`src/rtl/alu.sv`:
```
// Registered 8-bit ALU with a 16-bit result: sixteen commands, one-cycle latency, enable-gated capture.
// Define ALU_DIVIDER_EN to build the DIV command; otherwise DIV returns 0x0000.
module alu (
  input  logic        clk,
  input  logic        rst_n,
  input  logic [7:0]  a,
  input  logic [7:0]  b,
  input  logic [3:0]  command,
  input  logic        en,
  output logic [15:0] out
);

  typedef enum logic [3:0] {
    CMD_ADD  = 4'd0,
    CMD_INC  = 4'd1,
    CMD_SUB  = 4'd2,
    CMD_DEC  = 4'd3,
    CMD_MUL  = 4'd4,
    CMD_DIV  = 4'd5,
    CMD_SHL  = 4'd6,
    CMD_SHR  = 4'd7,
    CMD_AND  = 4'd8,
    CMD_OR   = 4'd9,
    CMD_INV  = 4'd10,
    CMD_NAND = 4'd11,
    CMD_NOR  = 4'd12,
    CMD_XOR  = 4'd13,
    CMD_XNOR = 4'd14,
    CMD_BUF  = 4'd15
  } cmd_e;

  cmd_e        cmd;
  logic [15:0] a_ext;
  logic [15:0] b_ext;
  logic [15:0] div_res;
  logic [15:0] result;
  logic [15:0] out_d;
  logic [15:0] out_q;

  assign cmd   = cmd_e'(command);
  assign a_ext = {8'h00, a};
  assign b_ext = {8'h00, b};

`ifdef ALU_DIVIDER_EN
  logic [7:0] quot;

  // Divisor is forced nonzero in the b=0 case so the divider never sees x/0.
  assign quot    = a / ((b == 8'd0) ? 8'd1 : b);
  assign div_res = (b == 8'd0) ? 16'hFFFF : {8'h00, quot};
`else
  assign div_res = 16'h0000;
`endif

  always_comb begin
    result = 16'h0000;
    case (cmd)
      CMD_ADD:  result = a_ext + b_ext;
      CMD_INC:  result = a_ext + 16'd1;
      CMD_SUB:  result = a_ext - b_ext;
      CMD_DEC:  result = a_ext - 16'd1;
      CMD_MUL:  result = a_ext * b_ext;
      CMD_DIV:  result = div_res;
      CMD_SHL:  result = {7'b0, a, 1'b0};
      CMD_SHR:  result = {9'b0, a[7:1]};
      CMD_AND:  result = {8'h00, a & b};
      CMD_OR:   result = {8'h00, a | b};
      CMD_INV:  result = {8'h00, ~a};
      CMD_NAND: result = {8'h00, ~(a & b)};
      CMD_NOR:  result = {8'h00, ~(a | b)};
      CMD_XOR:  result = {8'h00, a ^ b};
      CMD_XNOR: result = {8'h00, ~(a ^ b)};
      CMD_BUF:  result = a_ext;
      default:  result = 16'h0000;
    endcase
  end

  always_comb begin
    out_d = out_q;
    if (en) out_d = result;
  end

  always_ff @(posedge clk or negedge rst_n) begin
    if (!rst_n) out_q <= 16'h0000;
    else        out_q <= out_d;
  end

  assign out = out_q;

endmodule

```
`config.mk`:
```
export PLATFORM = ihp-sg13g2
export DESIGN_NAME = alu
export DESIGN_NICKNAME = d
export VERILOG_FILES = /design/src/rtl/alu.sv
export SDC_FILE = /design/constraint.sdc
export NUM_CORES = 1
export LEC_CHECK = 0
export BUFFER_PORTS_ARGS = -buffer_cell sg13g2_buf_2
export CORE_UTILIZATION = 40
export CTS_CLUSTER_SIZE = 8
export DETAILED_ROUTE_END_ITERATION = 8
export PLACE_DENSITY = 0.56
export SLEW_MARGIN = 20
export SYNTH_ARGS = -nofsm -noshare
export SYNTH_HDL_FRONTEND = slang
export SYNTH_SLANG_ARGS = --single-unit
```
`constraint.sdc`:
```
create_clock -name clk -period 6.8 [get_ports clk]
set_clock_uncertainty 0.1 [all_clocks]
set_input_delay 0.34 -clock clk [delete_from_list [all_inputs] [get_ports clk]]
set_output_delay 0.34 -clock clk [all_outputs]
set_load 0.05 [all_outputs]
```
`ihp-sg13g2_excerpts/config.mk`:
```
# Excerpt of ihp-sg13g2/config.mk
# A value set with ?= is a default, which the design's own settings replace.
export DONT_USE_CELLS += \
sg13g2_lgcp_1 \
sg13g2_sighold \
sg13g2_slgcp_1 \
sg13g2_dfrbp_2
export IO_PLACER_V ?= Metal2
export IO_PLACER_H ?= Metal3
export MIN_ROUTING_LAYER    ?= Metal2
export MAX_ROUTING_LAYER    ?= Metal5
```
`ihp-sg13g2_excerpts/tech.lef`:
```
# Excerpt of ihp-sg13g2/lef/sg13g2_tech.lef
LAYER Metal1
  TYPE ROUTING ;
  DIRECTION HORIZONTAL ;
  PITCH 0.42 ;
  WIDTH 0.16 ;
END Metal1
LAYER Metal2
  TYPE ROUTING ;
  DIRECTION VERTICAL ;
  PITCH 0.48 ;
  WIDTH 0.20 ;
END Metal2
LAYER Metal3
  TYPE ROUTING ;
  DIRECTION HORIZONTAL ;
  PITCH 0.42 ;
  WIDTH 0.20 ;
END Metal3
LAYER Metal4
  TYPE ROUTING ;
  DIRECTION VERTICAL ;
  PITCH 0.48 ;
  WIDTH 0.20 ;
END Metal4
LAYER Metal5
  TYPE ROUTING ;
  DIRECTION HORIZONTAL ;
  PITCH 0.42 ;
  WIDTH 0.20 ;
END Metal5
# Excerpt of ihp-sg13g2/lef/sg13g2_stdcell.lef
SITE CoreSite
  CLASS CORE ;
  SIZE 0.48 BY 3.78 ;
END CoreSite
```
`ihp-sg13g2_excerpts/setRC.tcl`:
```
# Excerpt of ihp-sg13g2/setRC.tcl
# kohm/um and pF/um, for estimates until the routed wires are extracted.
set_layer_rc -layer Metal2 -resistance 2.53519E-03 -capacitance 1.69121E-04
set_layer_rc -layer Metal3 -resistance 1.54329E-03 -capacitance 1.82832E-04
set_layer_rc -layer Metal4 -resistance 6.31424E-04 -capacitance 1.66454E-04
set_layer_rc -layer Metal5 -resistance 6.84051E-04 -capacitance 8.57431E-05
set_wire_rc -signal -resistance 2.07259E-03 -capacitance 1.73072E-04
set_wire_rc -clock -resistance 2.48603E-03 -capacitance 1.44812E-04
```
`ihp-sg13g2_excerpts/cells.lib`:
```
/* Parts of the Liberty data used for synthesis and timing (excerpt, values as in the source). It
   holds, for a selection of cell families, the type with the most total area after synthesis of run
   1. Some cells of the worst setup path after synthesis of run 1 are included. Delay tables are
   given for some arcs of that path, cut to the rows and columns near its slews and loads. Of an
   arc's conditions, only those that set its delay on the path are kept. Further tables are
   examples, with their first few index points only. Other cells, attributes and tables are omitted.
   */
/* ihp-sg13g2/lib/sg13g2_stdcell_typ_1p20V_25C.lib */
library (sg13g2_stdcell_typ_1p20V_25C) {
  delay_model : table_lookup;
  capacitive_load_unit (1,pf);
  leakage_power_unit : "1pW";
  time_unit : "1ns";
  voltage_unit : "1V";
  input_threshold_pct_fall : 50;
  input_threshold_pct_rise : 50;
  nom_temperature : 25;
  nom_voltage : 1.2;
  output_threshold_pct_fall : 50;
  output_threshold_pct_rise : 50;
  slew_lower_threshold_pct_fall : 20;
  slew_lower_threshold_pct_rise : 20;
  slew_upper_threshold_pct_fall : 80;
  slew_upper_threshold_pct_rise : 80;
  operating_conditions (sg13g2_stdcell_typ_1p20V_25C) {
    process : 1;
    temperature : 25;
    voltage : 1.2;
  }
  power_lut_template (POWER_7x7ds1) {
    variable_1 : input_transition_time;
    variable_2 : total_output_net_capacitance;
  }
  lu_table_template (TIMING_DELAY_7x7ds1) {
    variable_1 : input_net_transition;
    variable_2 : total_output_net_capacitance;
  }
  cell (sg13g2_a221oi_1) {
    area : 14.5152;
    pin (Y) {
      direction : "output";
      function : "!((A1*A2)+(B1*B2)+C1)";
      max_capacitance : 0.3;
      timing () {
        related_pin : "A1";
        timing_sense : negative_unate;
        timing_type : combinational;
        when : "(A2 * B1 * !B2 * !C1)";
        cell_rise (TIMING_DELAY_7x7ds1) {
          index_1 ("0.0186, 0.0966, 0.174");
          index_2 ("0.001, 0.0234");
          values ( \
            "0.10679, 0.30735", \
            "0.135137, 0.3378", \
            "0.154811, 0.360753" \
          );
        }
      }
    }
    pin (A1) {
      direction : "input";
      capacitance : 0.00296655;
    }
    pin (A2) {
      direction : "input";
      capacitance : 0.00300247;
    }
    pin (B1) {
      direction : "input";
      capacitance : 0.00292453;
    }
    pin (B2) {
      direction : "input";
      capacitance : 0.00302059;
    }
    pin (C1) {
      direction : "input";
      capacitance : 0.0028559;
    }
  }
  cell (sg13g2_buf_16) {
    area : 45.36;
    pin (X) {
      direction : "output";
      function : "A";
      max_capacitance : 4.8;
      timing () {
        related_pin : "A";
        timing_sense : positive_unate;
        timing_type : combinational;
        cell_rise (TIMING_DELAY_7x7ds1) {
          index_1 ("0.0186, 0.0966");
          index_2 ("0.001, 0.3744");
          values ( \
            "0.0559696, 0.129942", \
            "0.09361, 0.168776" \
          );
        }
      }
    }
    pin (A) {
      direction : "input";
      capacitance : 0.0170499;
    }
  }
  cell (sg13g2_nand2_1) {
    area : 7.2576;
    cell_leakage_power : 81.2456;
    pin (Y) {
      direction : "output";
      function : "!(A*B)";
      max_capacitance : 0.3;
    }
    pin (A) {
      direction : "input";
      capacitance : 0.00288593;
    }
    pin (B) {
      direction : "input";
      capacitance : 0.00297812;
    }
  }
  cell (sg13g2_nand2b_1) {
    area : 9.072;
    pin (Y) {
      direction : "output";
      function : "!(!A_N*B)";
      max_capacitance : 0.3;
      timing () {
        related_pin : "A_N";
        timing_sense : positive_unate;
        timing_type : combinational;
        cell_rise (TIMING_DELAY_7x7ds1) {
          index_1 ("0.0966, 0.174");
          index_2 ("0.001, 0.0234, 0.039");
          values ( \
            "0.0854411, 0.151485, 0.195193", \
            "0.106475, 0.173123, 0.216762" \
          );
        }
      }
    }
    pin (A_N) {
      direction : "input";
      capacitance : 0.00224218;
    }
    pin (B) {
      direction : "input";
      capacitance : 0.00302537;
    }
  }
  cell (sg13g2_o21ai_1) {
    area : 9.072;
    cell_leakage_power : 126.64;
    pin (Y) {
      direction : "output";
      function : "!((A1+A2)*B1)";
      max_capacitance : 0.3;
      timing () {
        related_pin : "A2";
        timing_sense : negative_unate;
        timing_type : combinational;
        cell_rise (TIMING_DELAY_7x7ds1) {
          index_1 ("0.0186, 0.0966");
          index_2 ("0.001, 0.0234");
          values ( \
            "0.0584838, 0.216364", \
            "0.0878974, 0.251992" \
          );
        }
      }
    }
    pin (A1) {
      direction : "input";
      capacitance : 0.00337155;
    }
    pin (A2) {
      direction : "input";
      capacitance : 0.0033406;
    }
    pin (B1) {
      direction : "input";
      capacitance : 0.00320963;
    }
  }
  cell (sg13g2_or2_1) {
    area : 9.072;
    pin (X) {
      direction : "output";
      function : "(A+B)";
      max_capacitance : 0.3;
      timing () {
        related_pin : "B";
        timing_sense : positive_unate;
        timing_type : combinational;
        cell_fall (TIMING_DELAY_7x7ds1) {
          index_1 ("0.0186, 0.0966");
          index_2 ("0.001, 0.0234");
          values ( \
            "0.0860163, 0.150795", \
            "0.117977, 0.183621" \
          );
        }
      }
    }
    pin (A) {
      direction : "input";
      capacitance : 0.00246875;
    }
    pin (B) {
      direction : "input";
      capacitance : 0.00229712;
    }
  }
  cell (sg13g2_xnor2_1) {
    area : 14.5152;
    cell_leakage_power : 194.767;
    pin (Y) {
      direction : "output";
      function : "!(A^B)";
      max_capacitance : 0.3;
      timing () {
        related_pin : "B";
        timing_sense : non_unate;
        timing_type : combinational;
        cell_rise (TIMING_DELAY_7x7ds1) {
          index_1 ("0.0186, 0.0966, 0.174");
          index_2 ("0.001, 0.0234");
          values ( \
            "0.04714, 0.18021", \
            "0.0754391, 0.216223", \
            "0.0931871, 0.250497" \
          );
        }
      }
      internal_power () {
        related_pin : "B";
        rise_power (POWER_7x7ds1) {
          index_1 ("0.0186, 0.0966");
          index_2 ("0.001, 0.0234");
          values ( \
            "0.00795466, 0.0079216", \
            "0.00761747, 0.00777512" \
          );
        }
      }
    }
    pin (A) {
      direction : "input";
      capacitance : 0.00562179;
    }
    pin (B) {
      direction : "input";
      capacitance : 0.00508831;
    }
  }
}
```
Cells and area after synthesis of run 1, for the excerpt's cell types
- cells by type (cell ; count ; total area (um^2)):
    xnor2_1 ; 79 ; 1146.7
    nand2_1 ; 117 ; 849.1
    o21ai_1 ; 88 ; 798.3
    nand2b_1 ; 30 ; 272.2
    a221oi_1 ; 18 ; 261.3
    or2_1 ; 20 ; 181.4
    buf_16 ; 2 ; 90.7
    types not in the excerpt (28) ; 465 ; 5108.3
    all cells ; 819 ; 8708.1

Cell delays on the worst setup path before layout of run 1
No wires, ideal clock.
- kind: in2reg
- arrival at the input port: 0.3400 ns
- arcs (cell ; pins ; edge in and out ; slew at the input (ns) ; load (pF) ; cell delay (ns) ; output arrival (ns)):
    buf_16 ; A -> X ; rise -> rise ; 0.0000 ; 0.0319 ; 0.0531 ; 0.3931
    and2_2 ; B -> X ; rise -> rise ; 0.0211 ; 0.0087 ; 0.1006 ; 0.4936
    buf_8 ; A -> X ; rise -> rise ; 0.0367 ; 0.0240 ; 0.0737 ; 0.5673
    nor2b_2 ; A -> Y ; rise -> fall ; 0.0262 ; 0.0032 ; 0.0247 ; 0.5920
    o21ai_1 ; A2 -> Y ; fall -> rise ; 0.0237 ; 0.0118 ; 0.1367 ; 0.7287
    xnor2_1 ; A -> Y ; rise -> rise ; 0.1529 ; 0.0160 ; 0.1909 ; 0.9196
    xnor2_1 ; B -> Y ; rise -> rise ; 0.1682 ; 0.0111 ; 0.1624 ; 1.0820
    xnor2_1 ; A -> Y ; rise -> rise ; 0.1402 ; 0.0148 ; 0.1796 ; 1.2616
    a21oi_2 ; A2 -> Y ; rise -> fall ; 0.1579 ; 0.0047 ; 0.0925 ; 1.3541
    or2_1 ; B -> X ; fall -> fall ; 0.0608 ; 0.0036 ; 0.1107 ; 1.4648
    buf_4 ; A -> X ; fall -> fall ; 0.0303 ; 0.0231 ; 0.0834 ; 1.5482
    a221oi_1 ; A1 -> Y ; fall -> rise ; 0.0328 ; 0.0080 ; 0.1752 ; 1.7235
    nand2b_1 ; A_N -> Y ; rise -> rise ; 0.1700 ; 0.0030 ; 0.1112 ; 1.8347
    a21oi_1 ; B1 -> Y ; rise -> fall ; 0.0350 ; 0.0028 ; 0.0314 ; 1.8660
    a221oi_1 ; C1 -> Y ; fall -> rise ; 0.0587 ; 0.0128 ; 0.1643 ; 2.0303
    nand3_1 ; B -> Y ; rise -> fall ; 0.2274 ; 0.0059 ; 0.1413 ; 2.1716
    a221oi_1 ; A1 -> Y ; fall -> rise ; 0.0980 ; 0.0014 ; 0.1392 ; 2.3108
- arrival time: 2.3108 ns
- data required time: 6.5611 ns
- setup slack: 4.2503 ns

==> flow_summary.json, run 1 <==
{
  "report.final.slew_viol_count": 0,
  "nWellTaps": 0,
  "syn-cell-area_um2": 8710,
  "period_needed_ns": 3.16,
  "viasPerCell": 6.46,
  "drive_gt1_share_pct": 6.26,
  "drt-metal2-wl_um": 9830,
  "hold_buffers": 0,
  "place.gp.congestion": 0.492,
  "grtUsageTotal_pct": 8.05,
  "chipHeight_um": 183,
  "crit_path_end_kind": "flop",
  "portBuffers": 38,
  "fin_crit_sh_pct": 46.4,
  "startpoint_type": "primary input",
  "path_class": "primary input to flop",
  "cp.required_ns": 6.70,
  "regArea_um2": 784,
  "vdd_ir_drop_max_uv": 1610,
  "clockRootBuffer": "buf_8",
  "p_leak_uw": 0.777,
  "initial_utilization_pct": 41.3,
  "area_growth_pct": 2.98,
  "clk_pin_slew_worst_paths_ns": 0.02,
  "largest_reg_flops": 16,
  "crit_slowest_cell": "a221oi_1",
  "antennaDiodeCount": 0,
  "cts_setup_buffers": 0,
  "wl_per_cell_um": 23.3,
  "drtIter0Drc": 438,
  "grt-ovfl-total": 0,
  "synth_cells": 819,
  "cp_cell_sequence": "buf_2 -> buf_1 -> buf_1 -> buf_1 -> nand2_1 -> xor2_1 -> xor2_1 -> xnor2_1 -> xor2_1 -> xnor2_1 -> xor2_1 -> a22oi_1 -> a21oi_2 -> a221oi_1 -> nand3_1 -> a221oi_1",
  "final_common_cell": "nand2_1",
  "ys_seq_elements": 16,
  "core-area_um2": 21100,
  "maxSlewHeadroom_pct": 81.1,
  "drv_fanout": 0,
  "num_vias": 5572,
  "maxCapViolCount": 0,
  "post-place-ws_ns": 3.54,
  "finalSetupTns_ns": 0,
  "finalPower_uw": 634,
  "fin_nets": 888,
  "numCtsBuffers": 5,
  "nFillCells": 1429,
  "crit_top_cell": "xor2_1",
  "rsz0062_at_grt": "false",
  "cts.sinks": 16,
  "cts_tree": "built",
  "dieArea_um2": 33300,
  "cts-resized-gates": 0,
  "h-tree-depth": 2,
  "finalSetupViolations": 0,
  "whs_path_depth": 2,
  "syn_avg_cell_area_um2": 10.6,
  "clock_latency_ns": 0.13,
  "rows": 38,
  "wl_metal4_um": 605,
  "post-dp-hpwl_um": 16700,
  "yosys_warnings": 1,
  "fin_util_pct": 42.5,
  "dr.pass1.iters": 5,
  "hold_path_class": "flop to flop",
  "multi_input_area_um2": 7100,
  "yosys.cell_types.count": 35,
  "max_freq_mhz": 317,
  "clk_path_buf_depth": 2,
  "grt_pass1_wl_um": 32800,
  "ys.flop_type": "dfrbpq_1",
  "ys_seq_area_share_pct": 9.00,
  "route.metal3.wl_um": 9610,
  "status": "finished, final reports clean",
  "ant_nets": 0,
  "cp_max_fo": 8,
  "crit_path_max_incr_delay_ns": 0.30,
  "worst_slew_pin_slew_ns": 0.473,
  "hold_viol_final": 0,
  "antenna_found_initial": 0,
  "r2r_cells": 3,
  "grt_max_degree": 9,
  "grt_pass1_vias": 5534,
  "syn_nets": 842,
  "top_level_ports": 39,
  "worstPathArrival_ns": 3.05,
  "timing.final.ws_setup_ns": 3.64,
  "final_cell_mix": "nand2_1 (117), o21ai_1 (88), nor2_1 (86)",
  "die_w_um": 183,
  "pwr_density_cell_nw_per_um2": 70.7,
  "remaining_drc_errors": 0,
  "drt_wl_total_um": 20100
}
==> layer usage <==
layer / GRT usage (%) / part of all wire [%] / vias to the layer above
Metal2: 18.9 / 49 / 2551
Metal4: 0 / 3.0 / 7
Metal5: 0 / 0.21 / -
Metal3: 13.8 / 48 / 143
Metal1: - / - / 2871
==> final timing paths <==
path,endpoint,from,slack [ns]
worst max-delay path,out[15],b[4],3.64
worst min-delay path,out[12],out[12],0.19
worst max register to register,out[13],out[13],6.18
worst min register to register,out[12],out[12],0.19
max in group asynchronous,out[13],rst_n,5.81
min in group asynchronous,out[1],rst_n,0.30
==> cells in the mapped netlist, types with 7 or more instances <==
master,n,share of area [%]
nand2_1,117,9.8
nand4_1,11,1.4
a21oi_1,74,7.7
inv_1,19,1.2
dfrbpq_1,16,9.0
buf_2,9,0.94
xnor2_1,79,13
or2_1,20,2.1
a221oi_1,18,3.0
a21o_1,7,1.0
and2_1,21,2.2
nand2b_1,30,3.1
buf_1,50,4.2
nor3_1,13,1.4
nor2b_1,24,2.5
a22oi_1,28,3.5
nor2_1,86,7.2
o21ai_1,88,9.2
nand3_1,31,3.2
xor2_1,32,5.3
==> stage by stage <==
stage               std cells  area (µm²)  hold WS, ns
floorplan                 819        8710        0.319
global placement          858        8850        0.186
CTS                       863        8970        0.195
detailed placement        858        8850        0.188
global route              863        8970        0.217
finish                    863        8970        0.192
==> worst max-delay path: cells and delay by family <==
| family | cells | cell delay, ns |
|---|---|---|
| AOI/OAI and AO/OA | 4 | 0.76 |
| xor gates and xnor gates | 6 | 1.03 |
| buffers and inverters | 4 | 0.65 |
| and+or+nand+nor | 2 | 0.26 |
==> layout make-up <==
cell class	count	area share, %
inverter	19	1.15
clock buffer	5	1.31
multi-input combinational	713	79.1
sequential	16	8.74
timing repair buffer	110	9.67
==> logic make-up (layout without fill, tap and decap cells) <==
logic type,after synthesis,count (layout),share of synthesized area (%)
compound gates,219,219,25.1
xor+xnor,111,111,18.5
flops,16,16,9.00
mux,8,8,2.13
simple gates,375,375,35.8
buf+inv,90,134,9.52
==> power by group <==
part | switching (µW) | internal, µW
sequential | 4.02 | 143
clock | 24.6 | 53.9
combinational | 249 | 159
Power figures use the tool's default switching activity.
==> inputs of run 2 (changes only) <==
--- a/config.mk
+++ b/config.mk
@@ -9,7 +9,7 @@
 export CORE_UTILIZATION = 40
 export CTS_CLUSTER_SIZE = 8
 export DETAILED_ROUTE_END_ITERATION = 8
-export PLACE_DENSITY = 0.56
+export PLACE_DENSITY = 0.59
 export SLEW_MARGIN = 20
 export SYNTH_ARGS = -nofsm -noshare
 export SYNTH_HDL_FRONTEND = slang
==> constraint.sdc (replaced) <==
create_clock -name clk -period 2.5 [get_ports clk]
set_clock_uncertainty 0.1 [all_clocks]
set_input_delay 0.125 -clock clk [delete_from_list [all_inputs] [get_ports clk]]
set_output_delay 0.125 -clock clk [all_outputs]
set_load 0.05 [all_outputs]
==> run 2 against run 1 <==
- non-clock buffer count grew 115
- sequential share of layout area shrank 0.99 points
- count of clock-buffer cells in the layout is the same
- global-route usage grew 0.34 points
- final area grew 13%
- via count grew 4.5%
- hold slack lost 0.12 ns
- clock power grew to 2.7 times the previous value
- worst setup slack lost 3.5 ns
- critical endpoint is now out[12]
- flip-flop and latch count is the same
==> flow_summary.json, run 2 (same netlist as run 1, synthesis figures left out) <==
{
  "drive_gt1_share_pct": 9.20,
  "vdd_ir_drop_max_uv": 8890,
  "nWellTaps": 0,
  "final_area_um2": 10100,
  "hold_buffers": 0,
  "crit_path_end_kind": "flop",
  "cp_cell_sequence": "buf_8 -> buf_8 -> nand2_2 -> xnor2_1 -> xnor2_1 -> xnor2_1 -> buf_1 -> buf_2 -> o21ai_1 -> xnor2_1 -> a21oi_2 -> o21ai_1 -> a21oi_2 -> buf_2 -> a221oi_1 -> o21ai_1 -> xnor2_1 -> o21ai_1 -> nor2b_1",
  "pwr-share-clk_pct": 11.2,
  "hold_path_class": "primary input to async pin",
  "path_class": "primary input to flop",
  "maxSlewHeadroom_pct": 82.8,
  "ant_nets": 0,
  "crit_path_max_incr_delay_ns": 0.17,
  "num_vias": 5821,
  "pwr_density_cell_nw_per_um2": 188,
  "route.metal3.wl_um": 9980,
  "p_seq_share_pct": 20.9,
  "portBuffers": 38,
  "rows": 38,
  "p_switching_uw": 802,
  "maxCapViolCount": 0,
  "placedCellCount": 960,
  "internal_power_uw": 1100,
  "grt_pass1_vias": 5865,
  "top_level_ports": 39,
  "drt_wl_total_um": 21000,
  "numCtsBuffers": 5,
  "grt-ovfl-total": 0,
  "max_freq_mhz": 428,
  "cp_max_fo": 8,
  "fin_nets": 1003,
  "final_cell_mix": "buf_1 (164), nand2_1 (110), o21ai_1 (88)",
  "clock_latency_ns": 0.13,
  "clockRootBuffer": "buf_8",
  "grtUsageTotal_pct": 8.39,
  "clk_path_buf_depth": 2,
  "initial_utilization_pct": 41.3,
  "fin_util_pct": 48.0,
  "grt_max_degree": 9,
  "dieArea_um2": 33300,
  "hold_viol_final": 0,
  "cts.sinks": 16,
  "crit_top_cell": "xnor2_1",
  "swShare_pct": 42.1,
  "drtIter0Drc": 365,
  "remaining_drc_errors": 0,
  "wl_per_cell_um": 21.4,
  "chipHeight_um": 183,
  "fin_crit_sh_pct": 93.4,
  "drv_fanout": 0,
  "fin_cells": 978,
  "grt_pass1_wl_um": 33900,
  "wl_metal4_um": 654,
  "worst_slew_pin_slew_ns": 0.431,
  "dpl_cell_area_um2": 9710,
  "place.gp.congestion": 0.484,
  "period_needed_ns": 2.34,
  "status": "finished, final reports clean",
  "antennaDiodeCount": 0,
  "post-dp-hpwl_um": 17200,
  "clk_pin_slew_worst_paths_ns": 0.02,
  "area_growth_pct": 16.2,
  "h-tree-depth": 2,
  "crit_slowest_cell": "a221oi_1",
  "die_w_um": 183,
  "p_leak_uw": 0.712,
  "drt-metal2-wl_um": 10300,
  "cp.required_ns": 2.42,
  "core-area_um2": 21100,
  "combPwrFrac_pct": 67.9,
  "final_common_cell": "buf_1",
  "finalSetupViolations": 0,
  "finalPower_uw": 1900,
  "worstPathArrival_ns": 2.25,
  "antenna_found_initial": 0,
  "viasPerCell": 5.95,
  "cts_tree": "built",
  "dr.pass1.iters": 4,
  "largest_reg_flops": 16,
  "startpoint_type": "primary input",
  "report.final.slew_viol_count": 0
}
run 2: changes by cell type in the layout (fill, tap and decap cells not counted), moves of 5 or more:
cell / delta
buf_4: +5
buf_1: +92
buf_8: +8
nand2_2: +7
buf_2: +8
nand2_1: -7
run 2: power groups by stage:
stage          registers (µW)  clock network (µW)  logic (µW)
2_1_floorplan             461                   0         838
3_3_place_gp              401                   0        1230
3_5_place_dp              402                   0        1240
4_1_cts                   400                 217        1240
5_1_grt                   402                 231        1440
6_report                  398                 214        1290
run 2: layer usage:
metal | vias to the layer above | part of all wire [%] | global-route usage, %
Metal4 | 0 | 3.1 | 0.512
Metal1 | 3106 | - | -
Metal2 | 2612 | 49 | 19.2
Metal5 | - | 0 | 0
Metal3 | 103 | 48 | 14.4
run 2: final timing paths:
kind	from	to	slack (ns)	cells after the start
setup / recovery	a[1]	out[12]	0.16	19
hold / removal	rst_n	out[1]	0.07	1
setup reg to reg	out[13]	out[13]	1.88	3
hold reg to reg	out[6]	out[6]	0.19	2
max in group asynchronous	rst_n	out[9]	1.71	3
min in group clk	out[6]	out[6]	0.19	2
run 2: layout make-up:
type / instances / area [µm²]
fill: 1432 / 11000
timing repair buffer: 225 / 1960
multi-input combinational: 713 / 7150
inverter: 19 / 103
sequential: 16 / 784
clock buffer: 5 / 118
run 2: per-stage QoR:
step	hold slack, ns	TNS [ns]	setup slack (ns)
finish	0.0683	0	0.165
detailed placement	0.187	-0.0191	-0.0191
global route	0.0632	-0.0434	-0.0387
global placement	0.184	-0.0273	-0.0220
CTS	0.0606	0	0.125
floorplan	0.122	0	0.165
run 2: timing repair:
| action | in CTS | in global routing |
|---|---|---|
| setup buffers | 0 | 13 |
| gates resized for setup | 0 | 34 |
| setup endpoints to repair | 0 | 8 |
| hold endpoints to repair | 0 | 0 |
run 2: worst max-delay path, delay by kind of cell:
kind / cells / cell delay, ns
buffers and inverters: 5 / 0.42
xor gates and xnor gates: 5 / 0.68
and+or+nand+nor: 2 / 0.16
AOI/OAI and AO/OA: 7 / 0.87
==> inputs of run 3 (changes only) <==
--- a/config.mk
+++ b/config.mk
@@ -5,6 +5,7 @@
 export SDC_FILE = /design/constraint.sdc
 export NUM_CORES = 1
 export LEC_CHECK = 0
+export ABC_AREA = 1
 export BUFFER_PORTS_ARGS = -buffer_cell sg13g2_buf_2
 export CORE_UTILIZATION = 40
 export CTS_CLUSTER_SIZE = 8
==> run 3 against run 2 <==
- routed wire length shrank 13%
- first-iteration DRC count decreased by 21%
- sequential power about the same
- register-to-register slack improved by 0.07 ns
- count of clock-buffer cells in the layout is the same
- cell count decreased by 7.7%
- die area is 7.2% lower
- flip-flop and latch count stayed put
- sequential share of layout area is 1.2 points higher
- worst setup slack worse by 0.024 ns
- largest cell class unchanged
==> flow_summary.json, run 3 <==
{
  "path_class": "primary input to flop",
  "remaining_drc_errors": 0,
  "maxCapViolCount": 0,
  "crit_path_max_incr_delay_ns": 0.17,
  "drive_gt1_share_pct": 14.4,
  "grt_pass1_vias": 4946,
  "syn_avg_cell_area_um2": 9.80,
  "rsz0062_at_grt": "true",
  "grt_pass1_wl_um": 29300,
  "period_needed_ns": 2.36,
  "synth_cells": 810,
  "netlist.area_leader.share_pct": 14.6,
  "ys_seq_area_share_pct": 9.87,
  "rows": 36,
  "drtIter0Drc": 289,
  "ys.flop_type": "dfrbpq_1",
  "dpl_cell_area_um2": 8190,
  "syn_nets": 833,
  "cts.sinks": 16,
  "post-place-ws_ns": -0.0916,
  "clock_latency_ns": 0.14,
  "critPathTopFamily": "simple AND/OR/NAND/NOR gates",
  "num_vias": 5171,
  "antennaDiodeCount": 0,
  "final_area_um2": 8790,
  "top_level_ports": 39,
  "portBuffers": 38,
  "hold_path_class": "primary input to async pin",
  "report.final.slew_viol_count": 0,
  "cts_tree": "built",
  "crit_slowest_cell": "xnor2_1",
  "hold_viol_final": 0,
  "synth_top_cells_by_count": "nand2_1 (160), inv_1 (127), nor2_1 (85)",
  "grt_use_metal2_pct": 20.0,
  "dieArea_um2": 30900,
  "synth.top_cells.by_area": "nand2_1 (15%), dfrbpq_1 (9.9%), inv_1 (8.7%)",
  "busiest_layer": "Metal2",
  "maxSlewHeadroom_pct": 81.3,
  "final_common_cell": "nand2_1",
  "fin_crit_sh_pct": 94.4,
  "clk_pin_slew_worst_paths_ns": 0.02,
  "final_cell_mix": "nand2_1 (150), inv_1 (124), nor2_1 (83)",
  "fin_cells": 903,
  "max_freq_mhz": 424,
  "grt_max_degree": 9,
  "cp_max_fo": 5,
  "nWellTaps": 0,
  "place.gp.congestion": 0.506,
  "yosysMostFrequentCell": "nand2_1",
  "grt-ovfl-total": 0,
  "global_route.usage.metal4_pct": 0,
  "yosys.area.top_type": "nand2_1",
  "timing.final.ws_setup_ns": 0.141,
  "die_w_um": 176,
  "yosys_warnings": 1,
  "fin_nets": 928,
  "ant_nets": 0,
  "finalSetupViolations": 0,
  "placedCellCount": 874,
  "initial_utilization_pct": 41.6,
  "p_leak_uw": 0.661,
  "status": "finished, final reports clean",
  "h-tree-depth": 2,
  "crit_path_end_kind": "flop",
  "ys_seq_elements": 16,
  "largest_reg_flops": 16,
  "cp.required_ns": 2.42,
  "vdd_ir_drop_max_uv": 4030,
  "drv_fanout": 0,
  "core-area_um2": 19100,
  "chipHeight_um": 176,
  "clockRootBuffer": "buf_8",
  "area_growth_pct": 10.7,
  "pwr_density_cell_nw_per_um2": 186,
  "viasPerCell": 5.73,
  "numCtsBuffers": 5,
  "worstPathArrival_ns": 2.28,
  "crit_top_cell": "nand2_2",
  "dr.pass1.iters": 5,
  "worst_slew_pin_slew_ns": 0.470,
  "grtUsageTotal_pct": 7.92,
  "grtUsagemetal3_pct": 12.5,
  "startpoint_type": "primary input",
  "antenna_found_initial": 0,
  "cp_cell_sequence": "buf_8 -> nand2_2 -> inv_4 -> nand2b_2 -> nand3_1 -> and2_2 -> xnor2_1 -> xnor2_1 -> xnor2_1 -> xor2_1 -> xnor2_1 -> xnor2_1 -> nand2_2 -> nand2_2 -> nand2_2 -> nand3_1 -> nand3_1 -> nand2_2 -> nand3_1 -> nand2_2 -> nand2_2 -> nand2_2 -> nand3_1 -> a21oi_2",
  "wl_per_cell_um": 20.1,
  "yosys.cell_types.count": 33,
  "post-dp-hpwl_um": 15100,
  "crit_buf_inv": 2,
  "syn-cell-area_um2": 7940,
  "clk_path_buf_depth": 2,
  "finalPower_uw": 1630,
  "drt_wl_total_um": 18200
}
-- run 3: power breakdown --
group	switching, µW	internal, µW
clock network	71.4	147
logic	603	413
registers	11.0	385
total	686	945
-- run 3: per-stage QoR --
stage	utilization, %	TNS [ns]	hold WS (ns)
CTS	43.6	0	0.0833
global route	46.1	-0.234	0.0864
finish	46.1	0	0.0867
detailed placement	42.9	-0.259	0.187
global placement	42.9	-0.0825	0.182
floorplan	-	0	0.122
-- run 3: kinds of logic (layout without fill, tap and decap cells) --
group | count (synthesis) | after routing | share of synthesized area [%]
AND/OR/NAND/NOR | 426 | 426 | 45.2
XOR/XNOR | 60 | 60 | 11.0
AO/OA/AOI/OAI | 143 | 143 | 18.0
multiplexers | 1 | 1 | 0.229
buffers and inverters | 164 | 257 | 15.8
flip-flops | 16 | 16 | 9.87
-- run 3: cell type report --
class	count	area [µm²]
fill	1317	10300
multi-input combinational	630	5970
timing repair buffer	117	1150
sequential	16	784
inverter	135	766
clock buffer	5	118
-- run 3: final timing paths --
check                      startpoint       to  slack [ns]  depth (start not counted)
setup / recovery                 b[6]  out[14]        0.14                         24
setup reg to reg              out[10]  out[10]        1.95                          2
hold reg to reg                out[7]   out[7]        0.19                          2
min in group clk                   en  out[13]        0.16                          3
hold / removal                  rst_n   out[9]        0.09                          1
max in group asynchronous       rst_n   out[0]        1.92                          2
-- run 3: per-layer routing --
metal | share of wire, % | vias up | wire length (µm)
Metal5 | 0 | - | 0
Metal2 | 53 | 2251 | 9560
Metal1 | - | 2781 | -
Metal4 | 4.5 | 0 | 818
Metal3 | 43 | 139 | 7790
-- run 3: repair_timing --
item | CTS | global route
setup endpoints to repair | 0 | 9
hold buffers | 0 | 0
setup buffers | 0 | 24
resized for setup | 0 | 48
endpoints found under the hold margin | 0 | 0
